===== src/rtl/seg7_pkg.sv =====
// seg7_pkg: shared constants for the 7-segment scan capture block.
//   SEG_0..SEG_9 : active-high segment patterns, bit6..0 = a,b,c,d,e,f,g
//   AN_*         : active-low anode selects, one per digit position
//   BCD_BAD      : digit code published for an undecodable pattern
//   state_t      : frame assembly FSM states
package seg7_pkg;
    localparam logic [6:0] SEG_0 = 7'h7E;
    localparam logic [6:0] SEG_1 = 7'h30;
    localparam logic [6:0] SEG_2 = 7'h6D;
    localparam logic [6:0] SEG_3 = 7'h79;
    localparam logic [6:0] SEG_4 = 7'h33;
    localparam logic [6:0] SEG_5 = 7'h5B;
    localparam logic [6:0] SEG_6 = 7'h5F;
    localparam logic [6:0] SEG_7 = 7'h70;
    localparam logic [6:0] SEG_8 = 7'h7F;
    localparam logic [6:0] SEG_9 = 7'h7B;
    localparam logic [3:0] AN_TH   = 4'b0111;
    localparam logic [3:0] AN_HUN  = 4'b1011;
    localparam logic [3:0] AN_TEN  = 4'b1101;
    localparam logic [3:0] AN_ONE  = 4'b1110;
    localparam logic [3:0] BCD_BAD = 4'hF;
    typedef enum logic [1:0] {WAIT_TH, GOT_TH, GOT_HUN, GOT_TEN} state_t;
endpackage


===== src/rtl/seg7_to_bcd.sv =====
// seg7_to_bcd: combinational 7-segment pattern to BCD decoder.
//   seg   in  7  active-high segments, bit6..0 = a,b,c,d,e,f,g
//   valid out 1  pattern is one of the digits 0-9
//   bcd   out 4  decoded digit, BCD_BAD when not valid
module seg7_to_bcd
    import seg7_pkg::*;
(
    input  logic [6:0] seg,
    output logic       valid,
    output logic [3:0] bcd
);
    always_comb begin
        valid = 1'b1;
        bcd   = BCD_BAD;
        case (seg)
            SEG_0: bcd = 4'd0;
            SEG_1: bcd = 4'd1;
            SEG_2: bcd = 4'd2;
            SEG_3: bcd = 4'd3;
            SEG_4: bcd = 4'd4;
            SEG_5: bcd = 4'd5;
            SEG_6: bcd = 4'd6;
            SEG_7: bcd = 4'd7;
            SEG_8: bcd = 4'd8;
            SEG_9: bcd = 4'd9;
            default: valid = 1'b0;
        endcase
    end
endmodule


===== src/rtl/seg7_scan_capture.sv =====
// seg7_scan_capture: samples a multiplexed 4-digit 7-seg bus and publishes complete frames.
//   clk, rst             clock, asynchronous active-high reset
//   an_in[3:0]           active-low anodes, [3]=th .. [0]=one
//   cathodes_in[7:0]     active-low segments, bit7=dp, bit6..0=a..g
//   th,hun,ten,one[3:0]  digits of the last complete frame (4'hF = undecodable)
//   frame_done           1-cycle pulse when a frame is published
//   seg_err              1-cycle pulse after capturing a non-digit pattern
//   stale                no capture for TIMEOUT_CYCLES; cleared by the next frame
//   dp_out[3:0]          per-digit decimal points, only when SEG7_CAP_DP_EN is defined
module seg7_scan_capture
    import seg7_pkg::*;
#(
    parameter int SYNC_STAGES    = 2,
    parameter int SETTLE_CYCLES  = 4,
    parameter int TIMEOUT_CYCLES = 1_000_000
) (
    input  logic       clk,
    input  logic       rst,
    input  logic [3:0] an_in,
    input  logic [7:0] cathodes_in,
    output logic [3:0] th,
    output logic [3:0] hun,
    output logic [3:0] ten,
    output logic [3:0] one,
    output logic       frame_done,
    output logic       seg_err,
    output logic       stale
`ifdef SEG7_CAP_DP_EN
    ,
    output logic [3:0] dp_out
`endif
);
`ifdef SEG7_CAP_DP_EN
    localparam int PW = 12;
    logic [PW-1:0] bus;
    assign bus = {an_in, cathodes_in};
`else
    // dp is dropped before the synchronizer so it cannot disturb the settle count
    localparam int PW = 11;
    logic [PW-1:0] bus;
    logic          unused_dp;
    assign bus       = {an_in, cathodes_in[6:0]};
    assign unused_dp = cathodes_in[7];
`endif
    localparam int SET_W = $clog2(SETTLE_CYCLES + 1);
    localparam int TO_W  = $clog2(TIMEOUT_CYCLES + 1);
    localparam logic [SET_W-1:0] SET_LAST = SET_W'(SETTLE_CYCLES - 1);
    localparam logic [TO_W-1:0]  TO_LAST  = TO_W'(TIMEOUT_CYCLES - 1);
    localparam logic [TO_W-1:0]  TO_MAX   = TO_W'(TIMEOUT_CYCLES);

    logic [PW-1:0]    sync_q [SYNC_STAGES];
    logic [PW-1:0]    pair;
    logic [3:0]       an;
    logic [SET_W-1:0] settle;
    logic [TO_W-1:0]  idle;
    logic             dwell, changed, one_low, capture, timeout, publish, valid;
    logic [3:0]       bcd, sh_th, sh_hun, sh_ten;
    state_t           state, state_n;

    assign pair    = sync_q[SYNC_STAGES-1];
    assign an      = pair[PW-1 -: 4];
    // comparing against the stage before the last means the counter restarts on the
    // same edge the synced pair changes, giving SYNC_STAGES+SETTLE_CYCLES latency
    assign changed = sync_q[SYNC_STAGES-2] != pair;
    assign one_low = an inside {AN_TH, AN_HUN, AN_TEN, AN_ONE};
    assign capture = settle == SET_LAST && one_low && !dwell;
    assign timeout = !capture && idle == TO_LAST;

    seg7_to_bcd u_dec (
        .seg   (~pair[6:0]),
        .valid (valid),
        .bcd   (bcd)
    );

    always_ff @(posedge clk or posedge rst) begin
        if (rst) begin
            for (int i = 0; i < SYNC_STAGES; i++) sync_q[i] <= '1;
            settle <= '0;
            idle   <= '0;
            dwell  <= 1'b0;
        end else begin
            sync_q[0] <= bus;
            for (int i = 1; i < SYNC_STAGES; i++) sync_q[i] <= sync_q[i-1];
            settle <= changed ? '0 : (settle == SET_LAST ? settle : settle + 1'b1);
            idle   <= capture ? '0 : (idle == TO_MAX ? idle : idle + 1'b1);
            dwell  <= changed ? 1'b0 : (dwell | capture);
        end
    end

    always_ff @(posedge clk or posedge rst) begin
        if (rst) state <= WAIT_TH;
        else     state <= state_n;
    end

    // any th capture restarts a frame; any other out-of-order capture abandons it
    always_comb begin
        state_n = state;
        publish = 1'b0;
        if (capture) begin
            if (an == AN_TH)                         state_n = GOT_TH;
            else if (an == AN_HUN && state == GOT_TH)  state_n = GOT_HUN;
            else if (an == AN_TEN && state == GOT_HUN) state_n = GOT_TEN;
            else begin
                state_n = WAIT_TH;
                publish = an == AN_ONE && state == GOT_TEN;
            end
        end else if (timeout) begin
            state_n = WAIT_TH;
        end
    end

    always_ff @(posedge clk or posedge rst) begin
        if (rst) begin
            sh_th      <= '0;
            sh_hun     <= '0;
            sh_ten     <= '0;
            th         <= '0;
            hun        <= '0;
            ten        <= '0;
            one        <= '0;
            frame_done <= 1'b0;
            seg_err    <= 1'b0;
            stale      <= 1'b0;
        end else begin
            frame_done <= publish;
            seg_err    <= capture && !valid;
            if (capture && an == AN_TH)  sh_th  <= bcd;
            if (capture && an == AN_HUN) sh_hun <= bcd;
            if (capture && an == AN_TEN) sh_ten <= bcd;
            if (publish) begin
                th    <= sh_th;
                hun   <= sh_hun;
                ten   <= sh_ten;
                one   <= bcd;
                stale <= 1'b0;
            end else if (timeout) begin
                stale <= 1'b1;
            end
        end
    end

`ifdef SEG7_CAP_DP_EN
    logic [3:1] sh_dp;
    always_ff @(posedge clk or posedge rst) begin
        if (rst) begin
            sh_dp  <= '0;
            dp_out <= '0;
        end else begin
            if (capture && an == AN_TH)  sh_dp[3] <= ~pair[7];
            if (capture && an == AN_HUN) sh_dp[2] <= ~pair[7];
            if (capture && an == AN_TEN) sh_dp[1] <= ~pair[7];
            if (publish) dp_out <= {sh_dp, ~pair[7]};
        end
    end
`endif
endmodule


===== config.mk =====
export PLATFORM = ihp-sg13g2
export DESIGN_NAME = seg7_scan_capture
export DESIGN_NICKNAME = d
export VERILOG_FILES = /design/src/rtl/seg7_pkg.sv /design/src/rtl/seg7_to_bcd.sv /design/src/rtl/seg7_scan_capture.sv
export SDC_FILE = /design/constraint.sdc
export NUM_CORES = 1
export LEC_CHECK = 0
export BUFFER_PORTS_ARGS = -buffer_cell sg13g2_buf_2
export CAP_MARGIN = 20
export CORE_MARGIN = 22
export CORE_UTILIZATION = 62
export DETAILED_ROUTE_END_ITERATION = 8
export PLACE_DENSITY = 0.86
export SLEW_MARGIN = 20
export SYNTH_ARGS = -nofsm -noshare
export SYNTH_HDL_FRONTEND = slang
export SYNTH_SLANG_ARGS = --single-unit

===== constraint.sdc =====
create_clock -name clk -period 4.2 [get_ports clk]
set_input_delay 0.42 -clock clk [delete_from_list [all_inputs] [get_ports clk]]
set_output_delay 0.42 -clock clk [all_outputs]
set_load 0.005 [all_outputs]

# After elaboration in Yosys (flattened, before gate mapping)
# Cells that the tools add are included.
dict set report classes {
  addsub 2
  eq_ne 23
  n_mux 18
  n_bitwise 2
  reduce_logical 17
}
# operator n
set op_table {}
lappend op_table {{7-bit == test (second input constant)} 8}
lappend op_table {{20-bit == test (second input constant)} 2}
lappend op_table {{20-bit 2-to-1 mux} 2}
lappend op_table {{4-bit case mux with 10 select lines} 1}
lappend op_table {{20-bit by 1-bit adder with 20-bit output (second input constant)} 1}
lappend op_table {{7-bit by 6-bit == test with 1-bit output (second input constant)} 2}
lappend op_table {{4-bit == test (second input constant)} 3}
lappend op_table {{11-bit != test} 1}
lappend op_table {{1-bit logical AND} 10}
lappend op_table {{2-bit 2-to-1 mux} 5}
lappend op_table {{10-bit OR reduction} 1}
lappend op_table {{1-bit 2-to-1 mux} 8}
lappend op_table {{7-bit inverter} 1}
lappend op_table {{3-bit 2-to-1 mux} 2}
lappend op_table {{2-bit == test (second input constant)} 2}
lappend op_table {{4-bit by 3-bit == test with 1-bit output (second input constant)} 1}
lappend op_table {{2-bit != test (second input constant)} 2}
lappend op_table {{2-bit nonzero test} 2}
lappend op_table {{4-bit nonzero test} 1}
lappend op_table {{3-bit by 1-bit adder with 3-bit output (second input constant)} 1}
lappend op_table {{3-bit by 2-bit == test with 1-bit output (second input constant)} 1}
lappend op_table {{1-bit logical NOT} 3}
lappend op_table {{2-bit by 1-bit == test with 1-bit output (second input constant)} 1}
lappend op_table {{1-bit OR} 1}
dict set report word_totals {
  reg_bits 79
  in_bits 14
  wordCells 78
}

# Depth between registers and ports, before layout
# Gate-level depths: netlist of the first run.
dict set report depth {
  depth_word 8
  depth_mapped 8
  mapped_depth_nobuf 5
}

# Cells and area by module
# Synthesis of the first run repeated with hierarchy kept, for this count alone.
dict set report hier_totals {
  hier_cells 305
  hier_area_um2 6406.6
}
# mod instances cells_per_inst area_each_um2 seq_area_each_um2
set by_module_without_submodules {}
lappend by_module_without_submodules {seg7_scan_capture 1 263 5989.3 3870.1}
lappend by_module_without_submodules {seg7_to_bcd 1 42 417.2 0.0}

# Least setup slack after synthesis of the first run
# Ideal clock, no wire load.
dict set report synth_timing {
  path_kind {register to register}
  from {register idle[1]}
  to {register idle[12]}
  arrival_ns 1.036
  setup_slack_ns 3.043
  path_stages_with_launch 7
  path_buffers 1
  path_cell_list {dfrbpq_1 > nand4_1 > nor3_2 > buf_8 > nand4_1 > xor2_1 > nor2_2}
}
dict set report synth_via {
  elab_chain_len 3
  word_cells_on_any_way 5
  classes_between {add/sub (1); eq/ne (2); mux (2)}
}
# item line_no
set synth_lines {}
lappend synth_lines {{from (decl)} seg7_scan_capture.sv:55} ;# logic [TO_W-1:0] idle;
lappend synth_lines {{from (signal assigned)} seg7_scan_capture.sv:85} ;# idle <= capture ? '0 : (idle == TO_MAX ? idle : idle + 1'b1);
lappend synth_lines {{20-bit by 1-bit adder with 20-bit output} seg7_scan_capture.sv:85}
lappend synth_lines {{20-bit 2-to-1 mux (2 in series)} seg7_scan_capture.sv:85}
# Parallel ways exist; a longest one is shown, timed or not. The select of a mux whose other input is x is not followed.
# A chain may end at the register's enable or synchronous reset.

# Worst setup path after layout of the first run
dict set report layout_timing {
  from {register idle[1]}
  to {register idle[17]}
}
# Same word-level chain as after synthesis.

==> results of run 1 <==
-- cell usage in the layout (no fill, tap or decap), drive strengths merged --
cell type  netlist  layout
or4              2       2
a21oi           18      18
nor2b            4       4
a221oi           3       3
and3             1       1
and4             4       4
mux2            19      19
xnor2            7       7
nand2b           7       7
buf              9      67
o21ai            6       6
a22oi            1       1
nor2            36      36
nor3             6       6
xor2            25      25
nand2           18      18
nand3b           2       2
a21o             1       1
and2             6       6
inv             22      23
or2              3       3
nand4            8       8
nor4             9       9
or3              1       1
dfrbpq          79      79
nand3           10      10
-- flip-flops by register name (all words and copies together) (netlist names), 2 cells and up --
signal  flops
idle       20
pair       11
sync_q     11
hun         4
one         4
sh_hun      4
sh_ten      4
sh_th       4
ten         4
th          4
settle      3
state       2
-- final timing paths --
| check | startpoint | endpoint | cells after the start |
|---|---|---|---|
| setup / recovery | idle[1] | idle[17] | 6 |
| hold / removal | an_in[1] | sync_q[19] | 2 |
| setup reg to reg | idle[1] | idle[17] | 6 |
| hold reg to reg | sync_q[14] | pair[3] | 0 |
| max in group asynchronous | rst | one[0] | 6 |
| min in group asynchronous | rst | pair[10] | 2 |
-- stage by stage --
stage,instance area [sq um],instances
2_1_floorplan,6307,307
3_3_place_gp,6606,348
3_5_place_dp,6606,348
4_1_cts,7004,366
5_1_grt,7004,366
6_report,7004,366
-- cell type report --
class	count	area [sq um]
Sequential cell	79	3870
Clock inverter	1	5.443
Inverter	22	119.8
Fill cell	414	2856
Clock buffer	17	391.9
Multi-Input combinational cell	197	2197
Timing Repair Buffer	50	419.1
-- where the power goes --
part	total, uW	switching (uW)	internal [uW]
clock network	467	179	287
registers	1020	7.05	1020
logic	32.0	19.1	12.9
total	1520	205	1320
-- critical path, stage by stage, from the launching register on --
cell and delay [ns]:
dfrbpq_1 0.23, nand4_1 0.31, nor3_2 0.26, buf_1 0.20, nand4_1 0.16, xor2_1 0.14, nor2_1 0.07
-- logic make-up (layout without fill, tap and decap cells) --
family,after synthesis,count (layout),synth area share
DFF,79,79,0.6136
xor gates and xnor gates,32,32,0.07365
AOI/OAI and AO/OA,29,29,0.04516
buffers and inverters,31,90,0.03797
muxes,19,19,0.05466
and+or+nand+nor,117,117,0.1749
-- routing by layer --
metal	vias up	global-route usage
Metal1	1218	-
Metal4	0	0.0008758
Metal5	-	0
Metal2	1010	0.1649
Metal3	24	0.09157
==> metrics, run 1 <==
final wirelength 8959 um; Placeable Area 9859 sq um; Synth Cell Area 6307 sq um; max layer used Metal4; Clock transition at path regs 0.03 ns; Slew @ Worst Pin 0.4292 ns; DR WL Metal4 173 um; diode count 0; Slew headroom 0.8288; row count 26; Skew-Pair Late Insertion Delay 0.33 ns; WL/cell 24.48 um; required time of the critical path 4.41 ns; Fmax 669.4 MHz; Place WS 2.463 ns; Min Hold Slack 0.1925 ns; clock sink total 79; clk buf depth 2; post_cts resized 0; postcts setup bufs 0; max-fanout violation count 1; setup ws final 2.706 ns; nets@finish 381; Top FF cell, synth dfrbpq_1; Worst Clk Skew 0.003732 ns; Worst Hold Class primary input to flip-flop; area leader, netlist dfrbpq_1; io pins 33; pwr/cell area 217.3 nW/um^2; effective utilization at floorplan 0.6397; status finished with violations; Metal2 wire length 4979 um; Seq/Total Area, Yosys 0.6136; final hold viol count 0; worst vdd ir 0.002246 V; CTS tree done; total gr overflow 0; Synthesized Nets 321; Critical Path Sink Type flip-flop; Max Slew Vio Count 0; Final min period 1.494 ns; endpoints failing setup 0; setup tns final 0 ns; DP HPWL 6738 um; routed vias/inst 6.153; Die Y 144.9 um; GPL Wtd Cong 0.5019; initial antenna violation count 0; Crit Path Category flip-flop to flip-flop; Final period util 0.3557; synthesized instance count 307; violation count after the first detailed-route iteration 142; Die Area 20980 sq um; largest net degree at the start of global routing 17; number of global-route vias before repair 2384; LEAKAGE 0.2266 uW; Synth area leaders dfrbpq_1 (61%), xor2_1 (5.8%), mux2_1 (5.5%); first-pass GRT wire length 14700 um; Final Util 0.7103; Root Buffer buf_4; n_taps 0; count leader, synth dfrbpq_1; total power 1522 uW; # DRC 0; Yosys cell types 31; Synth top area share 0.6136; share of cells above drive strength 1 0.1530; FF+latch count, synth 79; drt pass-1 iters 4; Tot GR Track Use 0.06201; CTS Hold Bufs 0; max cap viols 0; Final ANT Viol Nets 0; clock buffer count from CTS 17; CP Max Fanout 7; Yosys warnings 1; Die Span X 144.9 um; DR WL Metal3 3806 um; Post-synth top cells dfrbpq_1 (79), nor2_1 (33), xor2_1 (25), inv_1 (22), mux2_1 (19); RSZ-0062 raised after global routing false; Port Buffers 31; total number of vias 2252; R2R Setup Slk 2.71 ns; failing checks max-fanout violations; htree depth 4; Critical Path AT 1.70 ns; syn avg cell area 20.54 sq um; Critical Path Start Type flip-flop; synthesis-to-finish area growth 11.05%
Power figures use the tool's default switching activity.
==> inputs of run 2 (changes only) <==
--- a/config.mk
+++ b/config.mk
@@ -8,9 +8,9 @@
 export BUFFER_PORTS_ARGS = -buffer_cell sg13g2_buf_2
 export CAP_MARGIN = 20
 export CORE_MARGIN = 22
-export CORE_UTILIZATION = 62
+export CORE_UTILIZATION = 58
 export DETAILED_ROUTE_END_ITERATION = 8
-export PLACE_DENSITY = 0.86
+export PLACE_DENSITY = 0.81
 export SLEW_MARGIN = 20
 export SYNTH_ARGS = -nofsm -noshare
 export SYNTH_HDL_FRONTEND = slang
==> constraint.sdc (replaced) <==
create_clock -name clk -period 1.5 [get_ports clk]
set_input_delay 0.15 -clock clk [delete_from_list [all_inputs] [get_ports clk]]
set_output_delay 0.15 -clock clk [all_outputs]
set_load 0.005 [all_outputs]
==> metrics, run 2 (same netlist as run 1, synthesis figures left out) <==
Critical Path AT 1.56 ns (was 1.70 ns); Post-Place Cells 355 (was 348); R2R Setup Slk 0.16 ns (was 2.71 ns); total power 4274 uW (was 1522 uW); Crit Path Category flip-flop to flip-flop (unchanged); initial antenna violation count 0 (unchanged); n_taps 0 (unchanged); synthesis-to-finish area growth 14.82% (was 11.05%); Min Hold Slack 0.08895 ns (was 0.1925 ns); RSZ-0062 raised after global routing false (unchanged); required time of the critical path 1.72 ns (was 4.41 ns); Critical Path Start Type flip-flop (unchanged); Skew-Pair Late Insertion Delay 0.33 ns (about the same); Fmax 745.0 MHz (was 669.4 MHz); drt pass-1 iters 5 (was 4); Max Slew Vio Count 0 (unchanged); Clock transition at path regs 0.03 ns (about the same); share of cells above drive strength 1 0.1563 (was 0.1530); endpoints failing setup 0 (unchanged); CP Max Fanout 8 (was 7); most common cell after layout, fill and taps aside dfrbpq_1 (unchanged); # DRC 0 (unchanged); Die Area 21990 sq um (was 20980 sq um); Critical Path Sink Type flip-flop (unchanged); htree depth 4 (unchanged); first-pass GRT wire length 14500 um (was 14700 um); Root Buffer buf_4 (unchanged); Port Buffers 31 (unchanged); clock sink total 79 (unchanged); nets@finish 399 (was 381); routed vias/inst 5.914 (was 6.153); Placeable Area 10630 sq um (was 9859 sq um); max-fanout violation count 1 (unchanged); failing checks max-fanout violations (unchanged); violation count after the first detailed-route iteration 114 (was 142); largest net degree at the start of global routing 17 (unchanged); CTS tree done (unchanged); final wirelength 8883 um (was 8959 um); number of global-route vias before repair 2358 (was 2384); LEAKAGE 0.2598 uW (was 0.2266 uW); clock buffer count from CTS 17 (unchanged); setup tns final 0 ns (unchanged); Final ANT Viol Nets 0 (unchanged); effective utilization at floorplan 0.5933 (was 0.6397); Top reg by flops idle (unchanged); Worst Hold Class primary input to asynchronous set/reset pin (was primary input to flip-flop); Die Span X 148.3 um (was 144.9 um); Slew headroom 0.8382 (was 0.8288); postcts setup bufs 0 (unchanged); final hold viol count 0 (unchanged); commonest cells after routing, fill and taps aside dfrbpq_1 (79), buf_2 (34), nor2_1 (33) (was dfrbpq_1 (79), nor2_1 (33), buf_2 (31)); Worst Clk Skew 0.007312 ns (was 0.003732 ns); io pins 33 (unchanged); max cap viols 0 (unchanged); Final min period 1.342 ns (was 1.494 ns); diode count 0 (unchanged); total number of vias 2271 (was 2252); worst vdd ir 0.003838 V (was 0.002246 V); fin cells 384 (was 366); Tot GR Track Use 0.05852 (was 0.06201); Slew @ Worst Pin 0.4057 ns (was 0.4292 ns); DP HPWL 6448 um (was 6738 um); WL/cell 23.13 um (was 24.48 um); Final period util 0.8949 (was 0.3557); row count 27 (was 26); post_cts resized 0 (unchanged); clk buf depth 2 (unchanged); total gr overflow 0 (unchanged); GPL Wtd Cong 0.4891 (was 0.5019); Die Y 148.3 um (was 144.9 um); status finished with violations (unchanged); pwr/cell area 590.3 nW/um^2 (was 217.3 nW/um^2); max reg flops 20 (unchanged)
## run 2: changes by cell type in the layout (fill, tap and decap cells not counted), sizes merged
cell / delta
buf: +7
dlygate4sd3: +11
## run 2: final cells by class
type                       instances  area (sq um)
inverter                          22         121.6
sequential                        79          3870
clock inverter                     1         5.443
multi-input combinational        197          2197
fill                             474          3389
clock buffer                      17         391.9
timing repair buffer              68         655.0
## run 2: per-stage QoR
step	area, sq um	util	setup WS, ns
finish	7241	0.6812	0.1577
global route	7241	0.6812	0.06813
CTS	7241	0.6812	0.1473
detailed placement	6664	0.6269	0.1552
global placement	6664	0.6269	0.2083
floorplan	6309	-	0.3434
## run 2: metal layers
| metal | wire [um] | global-route usage | up-vias |
|---|---|---|---|
| Metal5 | 0 | 0 | - |
| Metal3 | 3720 | 0.08799 | 31 |
| Metal1 | - | - | 1260 |
| Metal2 | 5027 | 0.1544 | 980 |
| Metal4 | 136 | 0 | 0 |
## run 2: worst paths after layout
path	endpoint	cells after the start	startpoint
min	idle[16]	2	rst
max reg2reg	ten[1]	5	settle[1]
min reg2reg	pair[10]	0	sync_q[21]
max in group asynchronous	settle[2]	4	rst
min in group clk	pair[10]	0	sync_q[21]
max	ten[1]	5	settle[1]
## run 2: power by group
part	total, uW	switching (uW)	internal [uW]
combinational	110	56.1	53.4
sequential	2870	20.4	2850
clock	1300	494	804
## run 2: repair_timing
| item | CTS | global route |
|---|---|---|
| hold buffers | 11 | 0 |
| endpoints found under the setup margin | 0 | 0 |
| hold endpoints to repair | 11 | 0 |
## run 2: critical path, stage by stage, from the launching register on
cell and delay (ns):
dfrbpq_1 0.23, nand3b_1 0.12, or2_1 0.21, or4_1 0.34, buf_1 0.18, mux2_1 0.16
==> inputs of run 3 (changes only) <==
--- a/config.mk
+++ b/config.mk
@@ -7,11 +7,8 @@
 export LEC_CHECK = 0
 export BUFFER_PORTS_ARGS = -buffer_cell sg13g2_buf_2
 export CAP_MARGIN = 20
-export CORE_MARGIN = 22
-export CORE_UTILIZATION = 58
+export CORE_UTILIZATION = 41
 export DETAILED_ROUTE_END_ITERATION = 8
-export PLACE_DENSITY = 0.81
-export SLEW_MARGIN = 20
 export SYNTH_ARGS = -nofsm -noshare
 export SYNTH_HDL_FRONTEND = slang
 export SYNTH_SLANG_ARGS = --single-unit
==> metrics, run 3 (same netlist as run 1, synthesis figures left out) <==
CTS Hold Bufs 11 (unchanged); pwr/cell area 593.0 nW/um^2 (was 590.3 nW/um^2); Slew @ Worst Pin 0.3795 ns (was 0.4057 ns); Crit Path Category flip-flop to flip-flop (unchanged); failing checks max-fanout violations (unchanged); Max Slew Vio Count 0 (unchanged); Root Buffer buf_4 (unchanged); CP max stage delay 0.27 ns (was 0.34 ns); share of cells above drive strength 1 0.1528 (was 0.1563); max-fanout violation count 1 (unchanged); Post-Place Cells 357 (was 355); synthesis-to-finish area growth 15.02% (was 14.82%); LEAKAGE 0.5222 uW (was 0.2598 uW); DR WL Metal4 88 um (was 136 um); worst vdd ir 0.006472 V (was 0.003838 V); CTS tree done (unchanged); Placeable Area 14920 sq um (was 10630 sq um); Critical Path Sink Type flip-flop (unchanged); Metal2 wire length 4577 um (was 5027 um); htree depth 4 (unchanged); nets@finish 401 (was 399); effective utilization at floorplan 0.4227 (was 0.5933); DP HPWL 6344 um (was 6448 um); clock sink total 79 (unchanged); Critical Path Start Type flip-flop (unchanged); first-pass GRT wire length 14560 um (was 14500 um); RSZ-0062 raised after global routing false (unchanged); Clock transition at path regs 0.03 ns (about the same); Skew-Pair Late Insertion Delay 0.33 ns (about the same); Final min period 1.325 ns (was 1.342 ns); endpoints failing setup 0 (unchanged); Final period util 0.8832 (was 0.8949); placed cell area 6677 sq um (was 6664 sq um); commonest cells after routing, fill and taps aside dfrbpq_1 (79), nor2_1 (33), buf_2 (33) (was dfrbpq_1 (79), buf_2 (34), nor2_1 (33)); postcts setup bufs 0 (unchanged); max layer used Metal4 (unchanged); Final Instance Area 7254 sq um (was 7241 sq um); final hold viol count 0 (unchanged); CP Max Fanout 8 (unchanged); Filler cells 840 (was 474); # DRC 0 (unchanged); final wirelength 8553 um (was 8883 um); Die Y 159.0 um (was 148.3 um); multi-input logic area 2197 sq um (unchanged); clk buf depth 2 (unchanged); CP cell instances nand3b_1 > or2_1 > or4_1 > buf_1 > mux2_1 (unchanged); status finished with violations (unchanged); Fmax 754.8 MHz (was 745.0 MHz); total gr overflow 0 (unchanged); family with the most delay on the worst path simple AND/OR/NAND/NOR gates (unchanged); Port Buffers 31 (unchanged); most common cell after layout, fill and taps aside dfrbpq_1 (unchanged); initial antenna violation count 0 (unchanged); Tot GR Track Use 0.04976 (was 0.05852); Final ANT Viol Nets 0 (unchanged); row count 32 (was 27); Slew headroom 0.8486 (was 0.8382); routed vias/inst 5.969 (was 5.914); max cap viols 0 (unchanged); Worst Hold Class primary input to asynchronous set/reset pin (unchanged); drt pass-1 iters 4 (was 5); clock buffer count from CTS 17 (unchanged); setup tns final 0 ns (unchanged); required time of the critical path 1.72 ns (about the same); Critical path buffers and inverters 1 (unchanged); io pins 33 (unchanged); Critical Path AT 1.54 ns (was 1.56 ns); max reg flops 20 (unchanged); Die Area 25290 sq um (was 21990 sq um); Top reg by flops idle (unchanged); DR WL Metal3 3887 um (was 3720 um); WL/cell 22.16 um (was 23.13 um); post_cts resized 0 (unchanged); total number of vias 2304 (was 2271); GPL Wtd Cong 0.4812 (was 0.4891); FF/Latch Area 3870 sq um (unchanged); slowest cell on the critical path or4_1 (unchanged); n_taps 0 (unchanged); Die Span X 159.0 um (was 148.3 um); largest net degree at the start of global routing 17 (unchanged); violation count after the first detailed-route iteration 120 (was 114); diode count 0 (unchanged); number of global-route vias before repair 2386 (was 2358); fin cells 386 (was 384); Worst Clk Skew 0.004039 ns (was 0.007312 ns)
## run 3: final timing paths
kind	to	from	slack [ns]	cells after the start
max	hun[0]	settle[0]	0.18	5
min in group clk	pair[3]	sync_q[14]	0.21	0
max in group asynchronous	sh_hun[2]	rst	0.93	4
max reg2reg	hun[0]	settle[0]	0.18	5
min reg2reg	pair[3]	sync_q[14]	0.21	0
min	idle[15]	rst	0.1	2
## run 3: cell type report
type / count / share of cell area
clock buffers: 17 / 0.05403
clock inverters: 1 / 0.0007504
inverters: 22 / 0.01676
multi-input cells: 197 / 0.3029
flip-flops and latches: 79 / 0.5335
repair buffers: 70 / 0.09205
## run 3: where the power goes
part	total [uW]	internal, uW	switching [uW]
logic	108	52.9	54.6
clock network	1330	805	523
registers	2870	2850	20.5
total	4300	3700	598
## run 3: routing by layer
layer / vias up / track usage
Metal5: - / 0
Metal3: 25 / 0.08175
Metal1: 1260 / -
Metal2: 1019 / 0.1219
Metal4: 0 / 0
## run 3: stage by stage
step	setup WS (ns)	total power [uW]	utilization	hold slack (ns)
2_1_floorplan	0.3434	2949	-	0.2005
3_3_place_gp	0.2138	2983	0.4475	0.2074
3_5_place_dp	0.1793	2985	0.4475	0.2078
4_1_cts	0.1624	4337	0.4861	0.09393
5_1_grt	0.06336	4447	0.4861	0.08424
6_report	0.1751	4302	0.4861	0.09786
